**config.mk**
```make
export PLATFORM = asap7
export DESIGN_NAME = oled_spi_responder_flat
export DESIGN_NICKNAME = d
export VERILOG_FILES = /design/src/rtl/oled_pkg.sv /design/src/rtl/oled_spi_responder_if.sv /design/src/rtl/oled_spi_deserializer.sv /design/src/rtl/oled_spi_responder.sv /design/src/flat_wrapper.sv
export SDC_FILE = /design/constraint.sdc
export NUM_CORES = 1
export LEC_CHECK = 0
export ABC_AREA = 1
export BUFFER_PORTS_ARGS = -buffer_cell BUFx2_ASAP7_75t_R
export CAP_MARGIN = 20
export CORE_ASPECT_RATIO = 0.7
export CORE_MARGIN = 2
export CORE_UTILIZATION = 55
export CORNER = TC
export DETAILED_ROUTE_END_ITERATION = 7
export PLACE_DENSITY_LB_ADDON = 0.1
export SLEW_MARGIN = 20
export SYNTH_ARGS = -nofsm -noshare
export SYNTH_HDL_FRONTEND = slang
export SYNTH_SLANG_ARGS = --single-unit
```
**constraint.sdc**
```tcl
# times in ps, capacitances in fF
create_clock -name clock -period 545 [get_ports clock]
set_clock_uncertainty 20 [all_clocks]
set_input_delay 27.25 -clock clock [delete_from_list [all_inputs] [get_ports clock]]
set_output_delay 27.25 -clock clock [all_outputs]
set_load 3 [all_outputs]
```
**src/rtl/oled_pkg.sv**
```systemverilog
// oled_pkg: SSD1306 opcodes, reset defaults, decoder/addressing enums and command-length helper
package oled_pkg;
  localparam logic [7:0] CMD_DISPLAY_OFF = 8'hAE, CMD_DISPLAY_ON = 8'hAF;
  localparam logic [7:0] CMD_ENTIRE_OFF = 8'hA4, CMD_ENTIRE_ON = 8'hA5;
  localparam logic [7:0] CMD_SEG_NORMAL = 8'hA0, CMD_SEG_REMAP = 8'hA1;
  localparam logic [7:0] CMD_COM_NORMAL = 8'hC0, CMD_COM_REV = 8'hC8;
  localparam logic [7:0] CMD_CONTRAST = 8'h81, CMD_CHARGE_PUMP = 8'h8D;
  localparam logic [7:0] CMD_PRECHARGE = 8'hD9, CMD_COM_PINS = 8'hDA;
  localparam logic [7:0] CMD_MEM_MODE = 8'h20, CMD_COL_ADDR = 8'h21, CMD_PAGE_ADDR = 8'h22;
  localparam logic [7:0] RST_CONTRAST = 8'h7F, RST_PRECHARGE = 8'h22, RST_COM_PINS = 8'h12;
  typedef enum logic [1:0] {ST_CMD, ST_PARAM1, ST_PARAM2} dec_state_e;
  typedef enum logic [1:0] {AM_HORIZ = 2'd0, AM_PAGE = 2'd2} addr_mode_e;
  typedef struct packed {
    logic display_on, charge_pump_en, seg_remap, com_scan_rev, entire_on;
    logic [7:0] contrast, precharge, com_pins;
    addr_mode_e mode;
  } cfg_t;
  localparam cfg_t CFG_RST = '{display_on: 1'b0, charge_pump_en: 1'b0, seg_remap: 1'b0,
                               com_scan_rev: 1'b0, entire_on: 1'b0, contrast: RST_CONTRAST,
                               precharge: RST_PRECHARGE, com_pins: RST_COM_PINS, mode: AM_PAGE};
  // total bytes of a command including parameters; 0 marks an unsupported opcode
  function automatic logic [1:0] cmd_len(input logic [7:0] b, input int pages);
    if (b inside {CMD_DISPLAY_OFF, CMD_DISPLAY_ON, CMD_ENTIRE_OFF, CMD_ENTIRE_ON, CMD_SEG_NORMAL,
                  CMD_SEG_REMAP, CMD_COM_NORMAL, CMD_COM_REV} || b <= 8'h17 ||
        (b[7:4] == 4'hB && 32'(b[3:0]) < pages)) return 2'd1;
    if (b inside {CMD_CONTRAST, CMD_CHARGE_PUMP, CMD_PRECHARGE, CMD_COM_PINS, CMD_MEM_MODE}) return 2'd2;
    return (b == CMD_COL_ADDR || b == CMD_PAGE_ADDR) ? 2'd3 : 2'd0;
  endfunction
endpackage

```
**src/rtl/oled_spi_responder_if.sv**
```systemverilog
// oled_spi_responder_if: OLED pin bundle, decoded status and frame-buffer read port
interface oled_spi_responder_if #(parameter int COLS = 128, parameter int PAGES = 4);
  localparam int PW = $clog2(PAGES), CW = $clog2(COLS), AW = $clog2(PAGES * COLS);
  logic oled_spi_clk, oled_spi_data, oled_dc_n, oled_reset_n, oled_vdd, oled_vbat;
  logic display_on, charge_pump_en, seg_remap, com_scan_rev, entire_on;
  logic [7:0] contrast, precharge, com_pins, rx_byte, fb_rd_data;
  logic [PW-1:0] page_ptr;
  logic [CW-1:0] col_ptr;
  logic [AW-1:0] fb_rd_addr;
  logic byte_strobe, rx_is_data, cmd_error, panel_active;
  modport master (
    output oled_spi_clk, oled_spi_data, oled_dc_n, oled_reset_n, oled_vdd, oled_vbat, fb_rd_addr,
    input  display_on, charge_pump_en, seg_remap, com_scan_rev, entire_on, contrast, precharge,
           com_pins, page_ptr, col_ptr, byte_strobe, rx_byte, rx_is_data, cmd_error, panel_active,
           fb_rd_data
  );
  modport slave (
    input  oled_spi_clk, oled_spi_data, oled_dc_n, oled_reset_n, oled_vdd, oled_vbat, fb_rd_addr,
    output display_on, charge_pump_en, seg_remap, com_scan_rev, entire_on, contrast, precharge,
           com_pins, page_ptr, col_ptr, byte_strobe, rx_byte, rx_is_data, cmd_error, panel_active,
           fb_rd_data
  );
endinterface

```
**src/rtl/oled_spi_deserializer.sv**
```systemverilog
// oled_spi_deserializer: pin synchronisers, SCLK rise detect, 8-bit count framing and D/C# capture
module oled_spi_deserializer #(parameter int SYNC_STAGES = 2) (
  input  logic       clock,
  input  logic       reset_n,
  input  logic       i_sclk,
  input  logic       i_sdin,
  input  logic       i_dc,
  input  logic       i_res_n,
  input  logic       i_vdd,
  input  logic       i_vbat,
  output logic       o_done,
  output logic [7:0] o_byte,
  output logic       o_dc,
  output logic       o_soft_rst,
  output logic       o_vbat
);
  logic [5:0] r_sync [SYNC_STAGES];
  logic [5:0] w_s;
  logic       r_sclk_d, w_rise;
  logic [2:0] r_cnt;
  logic [6:0] r_sh;
  assign w_s        = r_sync[SYNC_STAGES-1];
  assign w_rise     = w_s[0] & ~r_sclk_d;
  assign o_soft_rst = ~w_s[3] | w_s[4];
  assign o_vbat     = w_s[5];
  // sclk history keeps tracking through reset so a high SCLK at release is not taken as an edge
  always_ff @(posedge clock or negedge reset_n)
    if (!reset_n) begin
      for (int k = 0; k < SYNC_STAGES; k++) r_sync[k] <= '0;
      r_sclk_d <= 1'b0;
      r_cnt    <= '0;
      r_sh     <= '0;
      o_done   <= 1'b0;
      o_byte   <= '0;
      o_dc     <= 1'b0;
    end else begin
      r_sync[0] <= {i_vbat, i_vdd, i_res_n, i_dc, i_sdin, i_sclk};
      for (int k = 1; k < SYNC_STAGES; k++) r_sync[k] <= r_sync[k-1];
      r_sclk_d <= w_s[0];
      o_done   <= w_rise && r_cnt == 3'd7 && !o_soft_rst;
      if (o_soft_rst) r_cnt <= '0;
      else if (w_rise) begin
        r_cnt <= r_cnt + 3'd1;
        r_sh  <= {r_sh[5:0], w_s[1]};
        if (r_cnt == 3'd7) begin
          o_byte <= {r_sh, w_s[1]};
          o_dc   <= w_s[2];
        end
      end
    end
endmodule

```
**src/rtl/oled_spi_responder.sv**
```systemverilog
// oled_spi_responder: SSD1306 SPI receiver, command decoder and frame buffer (frame buffer built with OLED_RX_FB_EN)
module oled_spi_responder import oled_pkg::*; #(
  parameter int COLS = 128,
  parameter int PAGES = 4,
  parameter int SYNC_STAGES = 2
) (
  input logic clock,
  input logic reset_n,
  oled_spi_responder_if.slave bus
);
  localparam int PW = $clog2(PAGES), CW = $clog2(COLS);
  localparam logic [PW-1:0] PG_LAST = PW'(PAGES - 1);
  localparam logic [CW-1:0] COL_LAST = CW'(COLS - 1);
  logic          w_done, w_dc, w_soft, w_vbat, w_err, w_hit;
  logic [7:0]    w_byte, r_op, r_p1, r_rx;
  logic [1:0]    w_len;
  dec_state_e    r_state, w_state_n;
  cfg_t          r_cfg;
  logic [PW-1:0] r_page, r_pg_start, r_pg_end, w_page_nx;
  logic [CW-1:0] r_col, r_col_start, r_col_end, w_col_nx;
  logic          r_strobe, r_rx_dc, r_err;
  oled_spi_deserializer #(.SYNC_STAGES(SYNC_STAGES)) u_des (
    .clock(clock), .reset_n(reset_n), .i_sclk(bus.oled_spi_clk), .i_sdin(bus.oled_spi_data),
    .i_dc(bus.oled_dc_n), .i_res_n(bus.oled_reset_n), .i_vdd(bus.oled_vdd), .i_vbat(bus.oled_vbat),
    .o_done(w_done), .o_byte(w_byte), .o_dc(w_dc), .o_soft_rst(w_soft), .o_vbat(w_vbat)
  );
  always_comb begin
    w_state_n = r_state;
    w_err     = 1'b0;
    w_len     = cmd_len(w_byte, PAGES);
    if (w_done) begin
      if (w_dc) begin
        w_state_n = ST_CMD;
        w_err     = r_state != ST_CMD;
      end else if (r_state == ST_CMD) begin
        w_state_n = w_len > 2'd1 ? ST_PARAM1 : ST_CMD;
        w_err     = w_len == 2'd0;
      end else if (r_state == ST_PARAM1) begin
        w_state_n = cmd_len(r_op, PAGES) == 2'd3 ? ST_PARAM2 : ST_CMD;
        w_err     = r_op == CMD_MEM_MODE && w_byte[0];
      end else w_state_n = ST_CMD;
    end
  end
  // horizontal mode wraps at the programmed column window; page mode wraps across the full row
  assign w_hit     = r_cfg.mode == AM_HORIZ && r_col == r_col_end;
  assign w_col_nx  = w_hit ? r_col_start : (r_col == COL_LAST ? '0 : r_col + 1'b1);
  assign w_page_nx = !w_hit ? r_page : (r_page == r_pg_end ? r_pg_start : r_page + 1'b1);
  always_ff @(posedge clock or negedge reset_n)
    if (!reset_n) begin
      r_cfg <= CFG_RST; r_state <= ST_CMD; r_op <= '0; r_p1 <= '0; r_page <= '0; r_col <= '0;
      r_pg_start <= '0; r_pg_end <= PG_LAST; r_col_start <= '0; r_col_end <= COL_LAST;
      r_strobe <= 1'b0; r_rx <= '0; r_rx_dc <= 1'b0;
    end else if (w_soft) begin
      r_cfg <= CFG_RST; r_state <= ST_CMD; r_op <= '0; r_p1 <= '0; r_page <= '0; r_col <= '0;
      r_pg_start <= '0; r_pg_end <= PG_LAST; r_col_start <= '0; r_col_end <= COL_LAST;
      r_strobe <= 1'b0; r_rx <= '0; r_rx_dc <= 1'b0;
    end else begin
      r_state  <= w_state_n;
      r_strobe <= w_done;
      if (w_done) begin
        r_rx    <= w_byte;
        r_rx_dc <= w_dc;
      end
      if (w_done && w_dc) begin
        r_page <= w_page_nx;
        r_col  <= w_col_nx;
      end else if (w_done && r_state == ST_CMD) begin
        r_op <= w_byte;
        case (w_byte)
          CMD_DISPLAY_OFF, CMD_DISPLAY_ON: r_cfg.display_on   <= w_byte[0];
          CMD_ENTIRE_OFF, CMD_ENTIRE_ON:   r_cfg.entire_on    <= w_byte[0];
          CMD_SEG_NORMAL, CMD_SEG_REMAP:   r_cfg.seg_remap    <= w_byte[0];
          CMD_COM_NORMAL, CMD_COM_REV:     r_cfg.com_scan_rev <= w_byte[3];
          default: begin
            if (w_byte[7:4] == 4'h0) r_col[3:0] <= w_byte[3:0];
            if (w_byte[7:3] == 5'b00010) r_col[6:4] <= w_byte[2:0];
            if (w_byte[7:4] == 4'hB && 32'(w_byte[3:0]) < PAGES) r_page <= PW'(w_byte[3:0]);
          end
        endcase
      end else if (w_done && r_state == ST_PARAM1) begin
        r_p1 <= w_byte;
        case (r_op)
          CMD_CONTRAST:    r_cfg.contrast       <= w_byte;
          CMD_CHARGE_PUMP: r_cfg.charge_pump_en <= w_byte[2];
          CMD_PRECHARGE:   r_cfg.precharge      <= w_byte;
          CMD_COM_PINS:    r_cfg.com_pins       <= w_byte;
          CMD_MEM_MODE:    if (!w_byte[0]) r_cfg.mode <= w_byte[1] ? AM_PAGE : AM_HORIZ;
          default: ;
        endcase
      end else if (w_done && r_op == CMD_PAGE_ADDR) begin
        r_pg_start <= PW'(r_p1);
        r_pg_end   <= PW'(w_byte);
        r_page     <= PW'(r_p1);
        r_col      <= r_col_start;
      end else if (w_done) begin
        r_col_start <= CW'(r_p1);
        r_col_end   <= CW'(w_byte);
        r_col       <= CW'(r_p1);
        r_page      <= r_pg_start;
      end
    end
  always_ff @(posedge clock or negedge reset_n)
    if (!reset_n) r_err <= 1'b0;
    else if (!w_soft && w_err) r_err <= 1'b1;
`ifdef OLED_RX_FB_EN
  logic [7:0] r_fb [PAGES*COLS];
  logic [7:0] r_rd;
  always_ff @(posedge clock) begin
    if (w_done && w_dc && !w_soft) r_fb[{r_page, r_col}] <= w_byte;
    r_rd <= r_fb[bus.fb_rd_addr];
  end
  assign bus.fb_rd_data = r_rd;
`else
  assign bus.fb_rd_data = 8'h00;
`endif
  assign bus.display_on     = r_cfg.display_on;
  assign bus.charge_pump_en = r_cfg.charge_pump_en;
  assign bus.seg_remap      = r_cfg.seg_remap;
  assign bus.com_scan_rev   = r_cfg.com_scan_rev;
  assign bus.entire_on      = r_cfg.entire_on;
  assign bus.contrast       = r_cfg.contrast;
  assign bus.precharge      = r_cfg.precharge;
  assign bus.com_pins       = r_cfg.com_pins;
  assign bus.page_ptr       = r_page;
  assign bus.col_ptr        = r_col;
  assign bus.byte_strobe    = r_strobe;
  assign bus.rx_byte        = r_rx;
  assign bus.rx_is_data     = r_rx_dc;
  assign bus.cmd_error      = r_err;
  assign bus.panel_active   = r_cfg.display_on & r_cfg.charge_pump_en & ~w_vbat;
endmodule

```
**src/flat_wrapper.sv**
```systemverilog
// flat-port wrapper written by rule: the top's interface ports become plain ports
module oled_spi_responder_flat import oled_pkg::*;
#(
  parameter int COLS = 128,
  parameter int PAGES = 4,
  parameter int SYNC_STAGES = 2
)
  (clock, reset_n, bus_oled_spi_clk, bus_oled_spi_data, bus_oled_dc_n, bus_oled_reset_n, bus_oled_vdd, bus_oled_vbat, bus_fb_rd_addr, bus_display_on, bus_charge_pump_en, bus_seg_remap, bus_com_scan_rev, bus_entire_on, bus_contrast, bus_precharge, bus_com_pins, bus_page_ptr, bus_col_ptr, bus_byte_strobe, bus_rx_byte, bus_rx_is_data, bus_cmd_error, bus_panel_active, bus_fb_rd_data);
  oled_spi_responder_if #(.COLS(COLS), .PAGES(PAGES)) bus_i ();
  input logic clock;
  input logic reset_n;
  input wire logic [$bits(bus_i.oled_spi_clk)-1:0] bus_oled_spi_clk;
  input wire logic [$bits(bus_i.oled_spi_data)-1:0] bus_oled_spi_data;
  input wire logic [$bits(bus_i.oled_dc_n)-1:0] bus_oled_dc_n;
  input wire logic [$bits(bus_i.oled_reset_n)-1:0] bus_oled_reset_n;
  input wire logic [$bits(bus_i.oled_vdd)-1:0] bus_oled_vdd;
  input wire logic [$bits(bus_i.oled_vbat)-1:0] bus_oled_vbat;
  input wire logic [$bits(bus_i.fb_rd_addr)-1:0] bus_fb_rd_addr;
  output wire logic [$bits(bus_i.display_on)-1:0] bus_display_on;
  output wire logic [$bits(bus_i.charge_pump_en)-1:0] bus_charge_pump_en;
  output wire logic [$bits(bus_i.seg_remap)-1:0] bus_seg_remap;
  output wire logic [$bits(bus_i.com_scan_rev)-1:0] bus_com_scan_rev;
  output wire logic [$bits(bus_i.entire_on)-1:0] bus_entire_on;
  output wire logic [$bits(bus_i.contrast)-1:0] bus_contrast;
  output wire logic [$bits(bus_i.precharge)-1:0] bus_precharge;
  output wire logic [$bits(bus_i.com_pins)-1:0] bus_com_pins;
  output wire logic [$bits(bus_i.page_ptr)-1:0] bus_page_ptr;
  output wire logic [$bits(bus_i.col_ptr)-1:0] bus_col_ptr;
  output wire logic [$bits(bus_i.byte_strobe)-1:0] bus_byte_strobe;
  output wire logic [$bits(bus_i.rx_byte)-1:0] bus_rx_byte;
  output wire logic [$bits(bus_i.rx_is_data)-1:0] bus_rx_is_data;
  output wire logic [$bits(bus_i.cmd_error)-1:0] bus_cmd_error;
  output wire logic [$bits(bus_i.panel_active)-1:0] bus_panel_active;
  output wire logic [$bits(bus_i.fb_rd_data)-1:0] bus_fb_rd_data;
  assign bus_i.oled_spi_clk = bus_oled_spi_clk;
  assign bus_i.oled_spi_data = bus_oled_spi_data;
  assign bus_i.oled_dc_n = bus_oled_dc_n;
  assign bus_i.oled_reset_n = bus_oled_reset_n;
  assign bus_i.oled_vdd = bus_oled_vdd;
  assign bus_i.oled_vbat = bus_oled_vbat;
  assign bus_i.fb_rd_addr = bus_fb_rd_addr;
  assign bus_display_on = bus_i.display_on;
  assign bus_charge_pump_en = bus_i.charge_pump_en;
  assign bus_seg_remap = bus_i.seg_remap;
  assign bus_com_scan_rev = bus_i.com_scan_rev;
  assign bus_entire_on = bus_i.entire_on;
  assign bus_contrast = bus_i.contrast;
  assign bus_precharge = bus_i.precharge;
  assign bus_com_pins = bus_i.com_pins;
  assign bus_page_ptr = bus_i.page_ptr;
  assign bus_col_ptr = bus_i.col_ptr;
  assign bus_byte_strobe = bus_i.byte_strobe;
  assign bus_rx_byte = bus_i.rx_byte;
  assign bus_rx_is_data = bus_i.rx_is_data;
  assign bus_cmd_error = bus_i.cmd_error;
  assign bus_panel_active = bus_i.panel_active;
  assign bus_fb_rd_data = bus_i.fb_rd_data;
  oled_spi_responder #(.COLS(COLS), .PAGES(PAGES), .SYNC_STAGES(SYNC_STAGES)) u_core (.clock(clock), .reset_n(reset_n), .bus(bus_i));
endmodule
```
**asap7_excerpts/config.mk**
```make
# Some lines of asap7/config.mk
# A value set with ?= is a default, which the design's own settings replace.
export DONT_USE_CELLS          = *x1p*_ASAP7* *xp*_ASAP7*
export DONT_USE_CELLS          += SDF* ICG*
export MIN_ROUTING_LAYER       ?= M2
export MIN_CLK_ROUTING_LAYER   ?= M4
export MAX_ROUTING_LAYER       ?= M7
```
**asap7_excerpts/tech.lef**
```lef
# Some lines of asap7/lef/asap7_tech_1x_201209.lef
LAYER M2
  TYPE ROUTING ;
  DIRECTION HORIZONTAL ;
  WIDTH 0.018 ;
  PITCH 0.045 0.036 ;
END M2
LAYER M3
  TYPE ROUTING ;
  DIRECTION VERTICAL ;
  PITCH 0.036 ;
  WIDTH 0.018 ;
END M3
LAYER M4
  TYPE ROUTING ;
  DIRECTION HORIZONTAL ;
  PITCH 0.048 ;
  WIDTH 0.024 ;
END M4
LAYER M5
  TYPE ROUTING ;
  DIRECTION VERTICAL ;
  PITCH 0.048 ;
  WIDTH 0.024 ;
END M5
LAYER M6
  TYPE ROUTING ;
  DIRECTION HORIZONTAL ;
  PITCH 0.064 ;
  WIDTH 0.032 ;
END M6
LAYER M7
  TYPE ROUTING ;
  DIRECTION VERTICAL ;
  PITCH 0.064 ;
  WIDTH 0.032 ;
  TYPE ROUTING ;
  DIRECTION VERTICAL ;
END M7
# Some lines of asap7/lef/asap7sc7p5t_28_R_1x_220121a.lef
SITE asap7sc7p5t
  CLASS CORE ;
  SIZE 0.054 BY 0.270 ;
END asap7sc7p5t
```
**asap7_excerpts/setRC.tcl**
```tcl
# Some lines of asap7/setRC.tcl
# kohm/um and fF/um, for estimates until the routed wires are extracted.
set_layer_rc -layer M2 -resistance 4.62311E-02 -capacitance 1.84542E-01
set_layer_rc -layer M3 -resistance 3.63251E-02 -capacitance 1.53955E-01
set_layer_rc -layer M4 -resistance 2.03083E-02 -capacitance 1.89434E-01
set_layer_rc -layer M5 -resistance 1.93005E-02 -capacitance 1.71593E-01
set_layer_rc -layer M6 -resistance 1.18619E-02 -capacitance 1.76146E-01
set_layer_rc -layer M7 -resistance 1.25311E-02 -capacitance 1.47030E-01
set_wire_rc -signal -resistance 3.23151E-02 -capacitance 1.73323E-01
set_wire_rc -clock -resistance 5.13971E-02 -capacitance 1.44549E-01
```
**asap7_excerpts/cells.lib**
```liberty
/* Parts of the Liberty data used for synthesis and timing (excerpt, values as in the source).
   Cells: for some kinds of gate, the type with the most total area after synthesis. It also covers
   part of the worst setup path after synthesis. Delay tables are given for some arcs of that path,
   cut to the rows and columns near its slews and loads. The other tables are samples, cut to their
   first index points. Units and nominal conditions, the same in each file, are given once.
   Everything else is left out. */
/* asap7/lib/NLDM/asap7sc7p5t_AO_RVT_TT_nldm_211120.lib.gz */
library (asap7sc7p5t_AO_RVT_TT_nldm_211120) {
  delay_model : table_lookup;
  capacitive_load_unit (1,ff);
  leakage_power_unit : "1pW";
  time_unit : "1ps";
  voltage_unit : "1V";
  nom_temperature : 25;
  nom_voltage : 0.7;
  operating_conditions (PVT_0P7V_25C) {
    process : 1;
    temperature : 25;
    voltage : 0.7;
  }
  lu_table_template (delay_template_7x7_x1) {
    variable_1 : input_net_transition;
    variable_2 : total_output_net_capacitance;
  }
  cell (AO21x1_ASAP7_75t_R) {
    area : 0.08748;
    leakage_power () {
      value : 121.333;
    }
    pin (Y) {
      direction : output;
      function : "(A1 * A2) + (B)";
    }
    pin (A1) {
      direction : input;
      capacitance : 0.556025;
    }
    pin (A2) {
      direction : input;
      capacitance : 0.57002;
    }
    pin (B) {
      direction : input;
      capacitance : 0.570737;
    }
  }
  cell (AOI21x1_ASAP7_75t_R) {
    area : 0.11664;
    pin (Y) {
      direction : output;
      function : "(!A1 * !B) + (!A2 * !B)";
      timing () {
        related_pin : "A2";
        timing_sense : negative_unate;
        timing_type : combinational;
        cell_rise (delay_template_7x7_x1) {
          index_1 ("5, 10, 20");
          index_2 ("1.44, 2.88");
          values ( \
            "13.0825, 18.6841", \
            "14.4887, 20.0967", \
            "17.1697, 22.8172" \
          );
        }
      }
    }
    pin (A1) {
      direction : input;
      capacitance : 1.11252;
    }
    pin (A2) {
      direction : input;
      capacitance : 0.963289;
    }
    pin (B) {
      direction : input;
      capacitance : 1.13437;
    }
  }
}
/* asap7/lib/NLDM/asap7sc7p5t_INVBUF_RVT_TT_nldm_220122.lib.gz */
library (asap7sc7p5t_INVBUF_RVT_TT_nldm_211120) {
  lu_table_template (delay_template_7x7_x1) {
    variable_1 : input_net_transition;
    variable_2 : total_output_net_capacitance;
  }
  cell (BUFx6f_ASAP7_75t_R) {
    area : 0.1458;
    pin (Y) {
      direction : output;
      function : "A";
      timing () {
        related_pin : "A";
        timing_sense : positive_unate;
        timing_type : combinational;
        cell_rise (delay_template_7x7_x1) {
          index_1 ("20, 40, 80");
          index_2 ("2.88, 5.76, 11.52, 23.04");
          values ( \
            "19.7255, 22.1322, 26.3731, 34.3126", \
            "24.7103, 27.1907, 31.4782, 39.4574", \
            "31.5073, 34.1041, 38.4662, 46.4557" \
          );
        }
      }
    }
    pin (A) {
      direction : input;
      capacitance : 1.20287;
    }
  }
  cell (INVx2_ASAP7_75t_R) {
    area : 0.05832;
    pin (Y) {
      direction : output;
      function : "!A";
      timing () {
        related_pin : "A";
        timing_sense : negative_unate;
        timing_type : combinational;
        cell_rise (delay_template_7x7_x1) {
          index_1 ("40, 80, 160");
          index_2 ("2.88, 5.76");
          values ( \
            "20.0835, 27.8112", \
            "27.2426, 38.1003", \
            "36.9854, 52.263" \
          );
        }
      }
    }
    pin (A) {
      direction : input;
      capacitance : 1.19281;
    }
  }
}
/* asap7/lib/NLDM/asap7sc7p5t_OA_RVT_TT_nldm_211120.lib.gz */
library (asap7sc7p5t_OA_RVT_TT_nldm_211120) {
  lu_table_template (delay_template_7x7_x1) {
    variable_1 : input_net_transition;
    variable_2 : total_output_net_capacitance;
  }
  cell (OAI21x1_ASAP7_75t_R) {
    area : 0.11664;
    pin (Y) {
      direction : output;
      function : "(!A1 * !A2) + (!B)";
      timing () {
        related_pin : "A1";
        timing_sense : negative_unate;
        timing_type : combinational;
        cell_rise (delay_template_7x7_x1) {
          index_1 ("20, 40");
          index_2 ("0.72, 1.44");
          values ( \
            "14.9952, 18.023", \
            "19.4931, 23.4895" \
          );
        }
      }
    }
    pin (A1) {
      direction : input;
      capacitance : 1.1124;
    }
    pin (A2) {
      direction : input;
      capacitance : 0.952497;
    }
    pin (B) {
      direction : input;
      capacitance : 1.25069;
    }
  }
}
/* asap7/lib/NLDM/asap7sc7p5t_SEQ_RVT_TT_nldm_220123.lib */
library (asap7sc7p5t_SEQ_RVT_TT_nldm_220123) {
  lu_table_template (delay_template_7x7) {
    variable_1 : input_net_transition;
    variable_2 : total_output_net_capacitance;
  }
  power_lut_template (passive_power_template_7x1) {
    variable_1 : input_transition_time;
  }
  cell (DFFASRHQNx1_ASAP7_75t_R) {
    area : 0.37908;
    leakage_power () {
      value : 288.555;
    }
    pin (QN) {
      direction : output;
      function : "IQN";
      timing () {
        related_pin : "CLK";
        timing_sense : non_unate;
        timing_type : rising_edge;
        cell_fall (delay_template_7x7) {
          index_1 ("5, 10");
          index_2 ("1.44, 2.88, 5.76, 11.52");
          values ( \
            "58.133, 67.2161, 80.6453, 102.26", \
            "59.8579, 68.9454, 82.3745, 103.994" \
          );
        }
      }
    }
    pin (CLK) {
      direction : input;
      capacitance : 0.462899;
      internal_power () {
        when : "(!D * !RESETN * !SETN * !QN)";
        rise_power (passive_power_template_7x1) {
          index_1 ("5, 10, 20");
          values ( \
            "0.267014, 0.264108, 0.259228" \
          );
        }
      }
    }
    pin (D) {
      direction : input;
      capacitance : 0.561679;
    }
    pin (RESETN) {
      direction : input;
      capacitance : 0.73979;
    }
    pin (SETN) {
      direction : input;
      capacitance : 1.07945;
    }
    ff (IQN,IQNN) {
      clear : "!SETN";
      clocked_on : "CLK";
      next_state : "!D";
      preset : "!RESETN";
    }
  }
}
/* asap7/lib/NLDM/asap7sc7p5t_SIMPLE_RVT_TT_nldm_211120.lib.gz */
library (asap7sc7p5t_SIMPLE_RVT_TT_nldm_211120) {
  lu_table_template (delay_template_7x7_x1) {
    variable_1 : input_net_transition;
    variable_2 : total_output_net_capacitance;
  }
  cell (NAND2x1_ASAP7_75t_R) {
    area : 0.08748;
    leakage_power () {
      value : 91.2355;
    }
    pin (Y) {
      direction : output;
      function : "(!A) + (!B)";
    }
    pin (A) {
      direction : input;
      capacitance : 0.990183;
    }
    pin (B) {
      direction : input;
      capacitance : 0.990331;
    }
  }
  cell (NAND3x2_ASAP7_75t_R) {
    area : 0.2916;
    pin (Y) {
      direction : output;
      function : "(!A) + (!B) + (!C)";
      timing () {
        related_pin : "A";
        timing_sense : negative_unate;
        timing_type : combinational;
        cell_fall (delay_template_7x7_x1) {
          index_1 ("5, 10, 20, 40");
          index_2 ("2.88, 5.76");
          values ( \
            "9.39434, 13.4926", \
            "10.8631, 14.9708", \
            "13.6165, 18.1345", \
            "17.1757, 23.1942" \
          );
        }
      }
    }
    pin (A) {
      direction : input;
      capacitance : 2.64384;
    }
    pin (B) {
      direction : input;
      capacitance : 2.58437;
    }
    pin (C) {
      direction : input;
      capacitance : 2.38467;
    }
  }
  cell (NOR2x1_ASAP7_75t_R) {
    area : 0.08748;
    leakage_power () {
      value : 82.0628;
    }
    pin (Y) {
      direction : output;
      function : "(!A * !B)";
      timing () {
        related_pin : "B";
        timing_sense : negative_unate;
        timing_type : combinational;
        cell_fall (delay_template_7x7_x1) {
          index_1 ("10, 20, 40");
          index_2 ("1.44, 2.88, 5.76");
          values ( \
            "11.5417, 16.4448, 25.7787", \
            "14.8341, 19.867, 29.299", \
            "19.5744, 26.2043, 36.3938" \
          );
        }
      }
    }
    pin (A) {
      direction : input;
      capacitance : 1.00136;
    }
    pin (B) {
      direction : input;
      capacitance : 1.01718;
    }
  }
}
```
======== Yosys cells after proc, flatten, opt, wreduce, memory -nomap -nowiden ========
Index checks and enable logic that the tools add are counted.
word-level totals
  logic and storage cells ................. 276
  register bits ........................... 119
operators by class
  bitwise gates (word level) .............. 8
  multiplexer cells ....................... 114
  order comparisons ....................... 5
  add/sub/neg operators ................... 3
  eq/ne operators ......................... 50
  reduce and logical (&&, ||, !) cells .... 65
operators with widths
  cell                                                            count
  equality test 8 bit, second input constant                      24
  2-to-1 mux 7 bit                                                24
  2-to-1 mux 2 bit                                                43
  2-to-1 mux 8 bit                                                8
  2-to-1 mux 31 bit                                               2
  2-to-1 mux 26 bit                                               2
  equality test 8 x 6 -> 1 bit, second input constant             6
  2-to-1 mux 1 bit                                                30
  nonzero test 2 bit                                              15
  AND reduction 4 bit                                             7
  AND reduction 3 bit                                             6
  less-or-equal comparator 8 x 5 -> 1 bit, second input constant  2
  != test 4 x 2 -> 1 bit, second input constant                   4
  nonzero test 8 bit                                              2
  AND reduction 5 bit                                             3
  nonzero test 5 bit                                              3
  2-to-1 mux 3 bit                                                4
  logical AND 1 bit                                               11
  != test 2 x 1 -> 1 bit, second input constant                   5
  equality test 4 bit, second input constant                      2
  less-than comparator 4 x 3 -> 1 bit, second input constant      2
  OR reduction 2 bit                                              4
  OR reduction 8 bit                                              1
  adder 7 x 1 -> 7 bit, second input constant                     1
  21 further kinds                                                34

======== Longest topological paths before layout ========
  depth in word-level cells ............... 27
  mapped depth ............................ 11
  gate-level depth less buffers ........... 10

======== Hierarchy ========
Synthesis repeated with hierarchy kept, for this count alone.
unflattened totals
  cells, all modules ...................... 743
  area, all modules ....................... 101.418 µm²
modules (own cells, without submodules)
  module                 cells each  times used  area an instance (µm²)
  oled_spi_responder     615         1           79.330
  oled_spi_deserializer  128         1           22.089

======== Worst setup path after synthesis ========
OpenSTA, ideal clock, no wires.
  path kind ............................... register to register
  start ................................... reg u_core.u_des.o_byte[4]
  end ..................................... reg u_core.r_col[0], in the netlist u_core.bus.col_ptr[0]
  setup time .............................. 25.7 ps
  clock period less this slack ............ 320.1 ps
  cell stages (with the launch flop) ...... 11
  data arrival time ....................... 274.3 ps
  required time ........................... 499.3 ps
  setup slack ............................. 224.9 ps
  cells stage by stage .................... DFFASRHQNx1 -> INVx2 -> NOR2x1 -> NAND2x1 -> NOR2x1 -> NOR2x1 -> NAND2x1 -> AOI21x1 -> BUFx6f -> NAND3x2 -> OAI21x1
on the way
  word-level cells in the longest chain between the ends .. 4
ends and longest elaborated chain
  what                                      RTL line                     text
  from (decl)                               oled_spi_deserializer.sv:12  output logic [7:0] o_byte,
  from (signal assigned)                    oled_spi_deserializer.sv:46  o_byte <= {r_sh, w_s[1]};
  equality test 8 bit                       oled_spi_responder.sv:69     case (w_byte)
  OR reduction 8 bit (no source line)       --
  != test 4 x 2 -> 1 bit (no source line)   --
  AND reduction 4 bit (no source line) (*)  --
  to (signal assigned)                      oled_spi_responder.sv:66     r_col <= w_col_nx;
  to (signal assigned)                      oled_spi_responder.sv:75     if (w_byte[7:4] == 4'h0) r_col[3:0] <= w_byte[3:0];
  to (signal assigned)                      oled_spi_responder.sv:94     r_col <= r_col_start;
  to (decl)                                 oled_spi_responder.sv:20     logic [CW-1:0] r_col, r_col_start, r_col_end, w_col_nx;
Every way passes the cells marked *; elsewhere a longest branch is shown, timed or not.
A chain may end at the register's enable or synchronous reset.

======== Worst setup path in the final report ========
  start ................................... reg u_core.u_des.o_done
  end ..................................... reg u_core.r_page[1], in the netlist u_core.bus.page_ptr[1]
on the way
  word-level cells in the longest chain between the ends .. 6
ends and longest elaborated chain
  what                    RTL line                     text
  from (decl)             oled_spi_deserializer.sv:11  output logic o_done,
  from (signal assigned)  oled_spi_deserializer.sv:40  o_done <= w_rise && r_cnt == 3'd7 && !o_soft_rst;
  logical AND 1 bit       oled_spi_responder.sv:90     end else if (w_done && r_op == CMD_PAGE_ADDR) begin
  2-to-1 mux 2 bit        oled_spi_responder.sv:90
  2-to-1 mux 2 bit        oled_spi_responder.sv:80     end else if (w_done && r_state == ST_PARAM1) begin
  2-to-1 mux 2 bit        oled_spi_responder.sv:67     end else if (w_done && r_state == ST_CMD) begin
  2-to-1 mux 2 bit        oled_spi_responder.sv:64     if (w_done && w_dc) begin
  2-to-1 mux 2 bit        oled_spi_responder.sv:53     end else if (w_soft) begin
  to (signal assigned)    oled_spi_responder.sv:65     r_page <= w_page_nx;
  to (signal assigned)    oled_spi_responder.sv:77     if (w_byte[7:4] == 4'hB && 32'(w_byte[3:0]) < PAGES) r_page <= PW'(w_byte[3:0]);
  to (signal assigned)    oled_spi_responder.sv:93     r_page <= PW'(r_p1);
  to (decl)               oled_spi_responder.sv:19     logic [PW-1:0] r_page, r_pg_start, r_pg_end, w_page_nx;
Several ways; a longest one is shown, not always the timed one. The select of a mux whose other input is x is not followed.

======== The excerpt's cells in the synthesized netlist ========
cells by type
  cell type                      count  area (µm²)
  DFFASRHQNx1                    118    44.731
  NOR2x1                         126    11.022
  AO21x1                         92     8.048
  NAND2x1                        55     4.811
  OAI21x1                        40     4.666
  AOI21x1                        16     1.866
  BUFx6f                         4      0.583
  INVx2                          10     0.583
  NAND3x2                        2      0.583
  types not in the excerpt (27)  257    19.902
  total                          720    96.797

======== Slew, load and delay along the worst setup path after synthesis ========
OpenSTA, ideal clock, no wires.
launch
  path kind ............................... register to register
  clock arrival at the launching flip-flop .. 0.0 ps
arcs
  cell type    arc        transitions   input slew (ps)  load (fF)  arc delay (ps)
  DFFASRHQNx1  CLK -> QN  rise -> fall  0.0              5.35       77.0
  INVx2        A -> Y     fall -> rise  53.9             2.97       22.8
  NOR2x1       B -> Y     rise -> fall  26.3             2.90       21.9
  NAND2x1      A -> Y     fall -> rise  34.2             1.88       25.4
  NOR2x1       B -> Y     rise -> fall  28.4             2.45       20.8
  NOR2x1       B -> Y     fall -> rise  27.1             1.54       17.9
  NAND2x1      A -> Y     rise -> fall  22.3             0.96       11.8
  AOI21x1      A2 -> Y    fall -> rise  13.2             2.19       18.3
  BUFx6f       A -> Y     rise -> rise  26.4             10.46      27.2
  NAND3x2      A -> Y     rise -> fall  19.9             4.24       15.7
  OAI21x1      A1 -> Y    fall -> rise  24.9             0.56       15.4
at the end point
  data arrival time ....................... 274.3 ps
  required time ........................... 499.3 ps
  setup slack ............................. 224.9 ps

==> key figures <==
Drt
  – DR WL M3: 922 um
  – DR WL/cell: 1.980 um
  – Max Used Layer: M5
  – Routed Antenna Nets: 0
  – WL M2: 742 um
  – WL M4: 273 um
  – Drt total wl: 1980 um
  – DRC errors left: 0
  – Via count: 6708
  – Vias/cell: 6.708
  – DR pass1 iterations: 4
  – Starting DRT DRC Count: 228

Final layout
  – Fill cells: 897
  – Commonest cells after routing, fill and taps aside: NOR2x1, DFFASRHQNx1, TIEHIx1
  – Nets: 925
  – Final core utilization: 0.6630
  – Share of layout cells above drive strength 1: 0.2120
  – Commonest non-fill, non-tap cell in the layout: NOR2x1
  – Sequential cell area: 44.73 um2
  – Finished Layout Cells: 1000
  – Multi-input gate area: 42.15 um2
  – Inserted Diodes: 0
  – P&R area growth vs syn: 16.64%

Die
  – IO Count: 75
  – Core ar.: 170.3 um2
  – Die area: 299.8 um2
  – Die Y: 15.10 um
  – Die Wd: 19.86 um
  – Initial core utilization: 0.5684
  – Num rows: 40

Timing
  – Slew HR: 0.3050
  – Period utilization: 0.8192
  – Min cycle time layout: 446.5 ps
  – Final Setup Violations: 0
  – Setup TNS: 0 ps
  – Hold_ws: 9.939 ps
  – RSZ-0062 raised after global routing: false
  – Final slew viol count: 0
  – Worst Tran Pin Value: 222.4 ps
  – Final Hold Fails: 0
  – Fmax: 2240 MHz

Min path
  – Worst hold-check path type: primary input to flop
  – Hold wc startpoint: bus_oled_dc_n
  – Hold Path End: u_core.u_des.r_sync[8]
  – Hold path depth: 6

Clock network
  – CTS buffer count: 17
  – Worst skew pair latency: 84 ps
  – CTS sink count: 118
  – CTS root buffer: BUFx4
  – Clk buf depth: 2
  – Setup Buffers After CTS: 0
  – Hold-fix buffers, CTS: 36
  – CTS tree: done
  – CTS resizes: 0
  – Clk pin slew, worst setup/hold paths: 14 ps
  – H-tree levels: 4

Flow run
  – Max-cap violations: 0

Yosys
  – Simple-Gate Fraction of Synth Area: 0.2366
  – Synth async-reset ratio: 1.000
  – XOR/XNOR share of the synthesized area: 0.02320
  – Largest family of logic cells by synthesized area: simple AND/OR/NAND/NOR gates
  – Syn Std Cell Area: 96.80 um2
  – Fraction of the mapped netlist area in adder cells: 0
  – Synth warn: 1
  – Distinct cells, synth: 36
  – Post-synthesis sequential area ratio: 0.4621
  – Syn Area/Cell: 0.1344 um2
  – FF+latch count, synth: 118
  – Compound-Gate Fraction of Synth Area: 0.1756
  – Post-Syn Instances: 720
  – Predominant post-synthesis flop cell: DFFASRHQNx1

Global routing
  – Grt total ovfl: 0
  – Gr usage total: 0.08108
  – Largest net degree at the start of global routing: 47
  – Vias in the first global route: 6144
  – First-pass GRT wire length: 3129 um

Setup path
  – Path depth of the worst reg2reg path: 10
  – Worst setup path class: flop to flop
  – Reg2reg start: u_core.u_des.o_done
  – Critical path endpoint category: flop
  – Reg2reg end: u_core.bus.page_ptr[1]
  – Setup crit start: u_core.u_des.o_done
  – Critical path data arrival time: 501 ps
  – CP required: 600 ps
  – Crit start category: flop
  – Crit-path max FO: 12
  – Reg2Reg Setup Slack: 99 ps

Placement
  – IO Port Bufs: 57
  – GPL Wtd Cong: 0.5883
  – Placed Cells: 933
  – Post-DP HPWL: 1442 um

Power
  – Leakage: 84.25 nW
  – PD cells: 4731 nW/um2
  – Clk pwr share: 0.567
  – Reg power frac: 0.335
  – Combinational share of power: 0.098
  – Sw Ratio: 0.2731
  – Sw Pwr: 0.1459 mW
  – VDD IR max: 0.002424 V
  – Internal power: 0.3882 mW

Outcome
  – Status: completed
==> synth_stat cells (4+ instances only) <==
library cell  number  area share
DFFASRHQNx1      118        0.46
INVx2             10      0.0060
NAND2x1           55       0.050
INVx1            106       0.048
BUFx3              6      0.0054
OR3x1             11      0.0099
NOR2x1           126        0.11
NOR2x2             4      0.0060
NAND2x2            4      0.0060
AOI21x1           16       0.019
AND2x2            15       0.014
AND4x1             6      0.0063
AND3x1            11      0.0099
AO21x1            92       0.083
AO32x1             6      0.0072
XOR2x2            14       0.023
BUFx6f             4      0.0060
OA21x2             9      0.0095
BUFx2             41       0.031
OAI21x1           40       0.048
==> power groups by stage <==
stage                     Combinational, mW  Sequential, mW  Clock (mW)
after detailed placement             0.0476           0.182           0
after global placement               0.0471           0.182           0
after floorplan                      0.0401           0.182           0
final                                0.0524           0.179       0.303
after CTS                            0.0521           0.179       0.304
after global routing                 0.0558           0.179       0.313
==> metal layers <==
layer  global-route usage  vias to the layer above
M1                      -                     2481
M4                0.02947                       48
M6                      0                        0
M7                      0                        -
M3                 0.1509                      467
M2                 0.2005                     3712
M5                0.01812                        0
==> sequential cells by signal, indices dropped and copies added, names as in the netlist, 8 cells and up <==
name and count:
u_core.bus.rx_byte 8, u_core.r_op 8, u_core.u_des.o_byte 8, u_core.bus.com_pins 8, u_core.bus.precharge 8, u_core.bus.contrast 8
==> worst max-delay path by stage <==
stage	end	cells past startpoint
final	u_core.bus.page_ptr[1]	10
after global routing	u_core.bus.page_ptr[0]	10
after CTS	u_core.bus.page_ptr[0]	10
after detailed placement	u_core.bus.col_ptr[0]	9
after global placement	u_core.bus.col_ptr[2]	9
after floorplan	u_core.bus.col_ptr[0]	10
==> cell families after synthesis <==
kind of cell | after synthesis
xor+xnor | 14
buf+inv | 172
simple gates | 245
other cells | 2
compound gates | 169
flops | 118
==> metrics by stage <==
stage	instance area (um2)	setup slack (ps)	power, mW
3_3_place_gp	104.8	113.5	0.2294
2_1_floorplan	102.2	224.9	0.2219
4_1_cts	112.9	104.4	0.5351
5_1_grt	112.9	82.05	0.5484
3_5_place_dp	104.8	105.2	0.2300
6_report	112.9	98.53	0.5341
==> critical path, cell delays in order, from the launching register on <==
cell,delay (ps)
DFFASRHQNx1,54
BUFx3,35
INVx2,28
NAND2x2,30
NOR2x1,64
NAND2x1,39
INVx1,26
AOI21x1,66
NAND2x1,32
NAND2x1,22
OAI21x1,13
==> cell type report <==
cell class | count | area share
clock inverters | 3 | 0.002324
multi-input cells | 428 | 0.3733
inverters | 118 | 0.04765
well taps | 80 | 0.02066
tie cells | 126 | 0.04881
repair buffers | 99 | 0.06482
flip-flops and latches | 118 | 0.3962
clock buffers | 28 | 0.04623
Note: power is estimated with default switching activity, not from simulation.
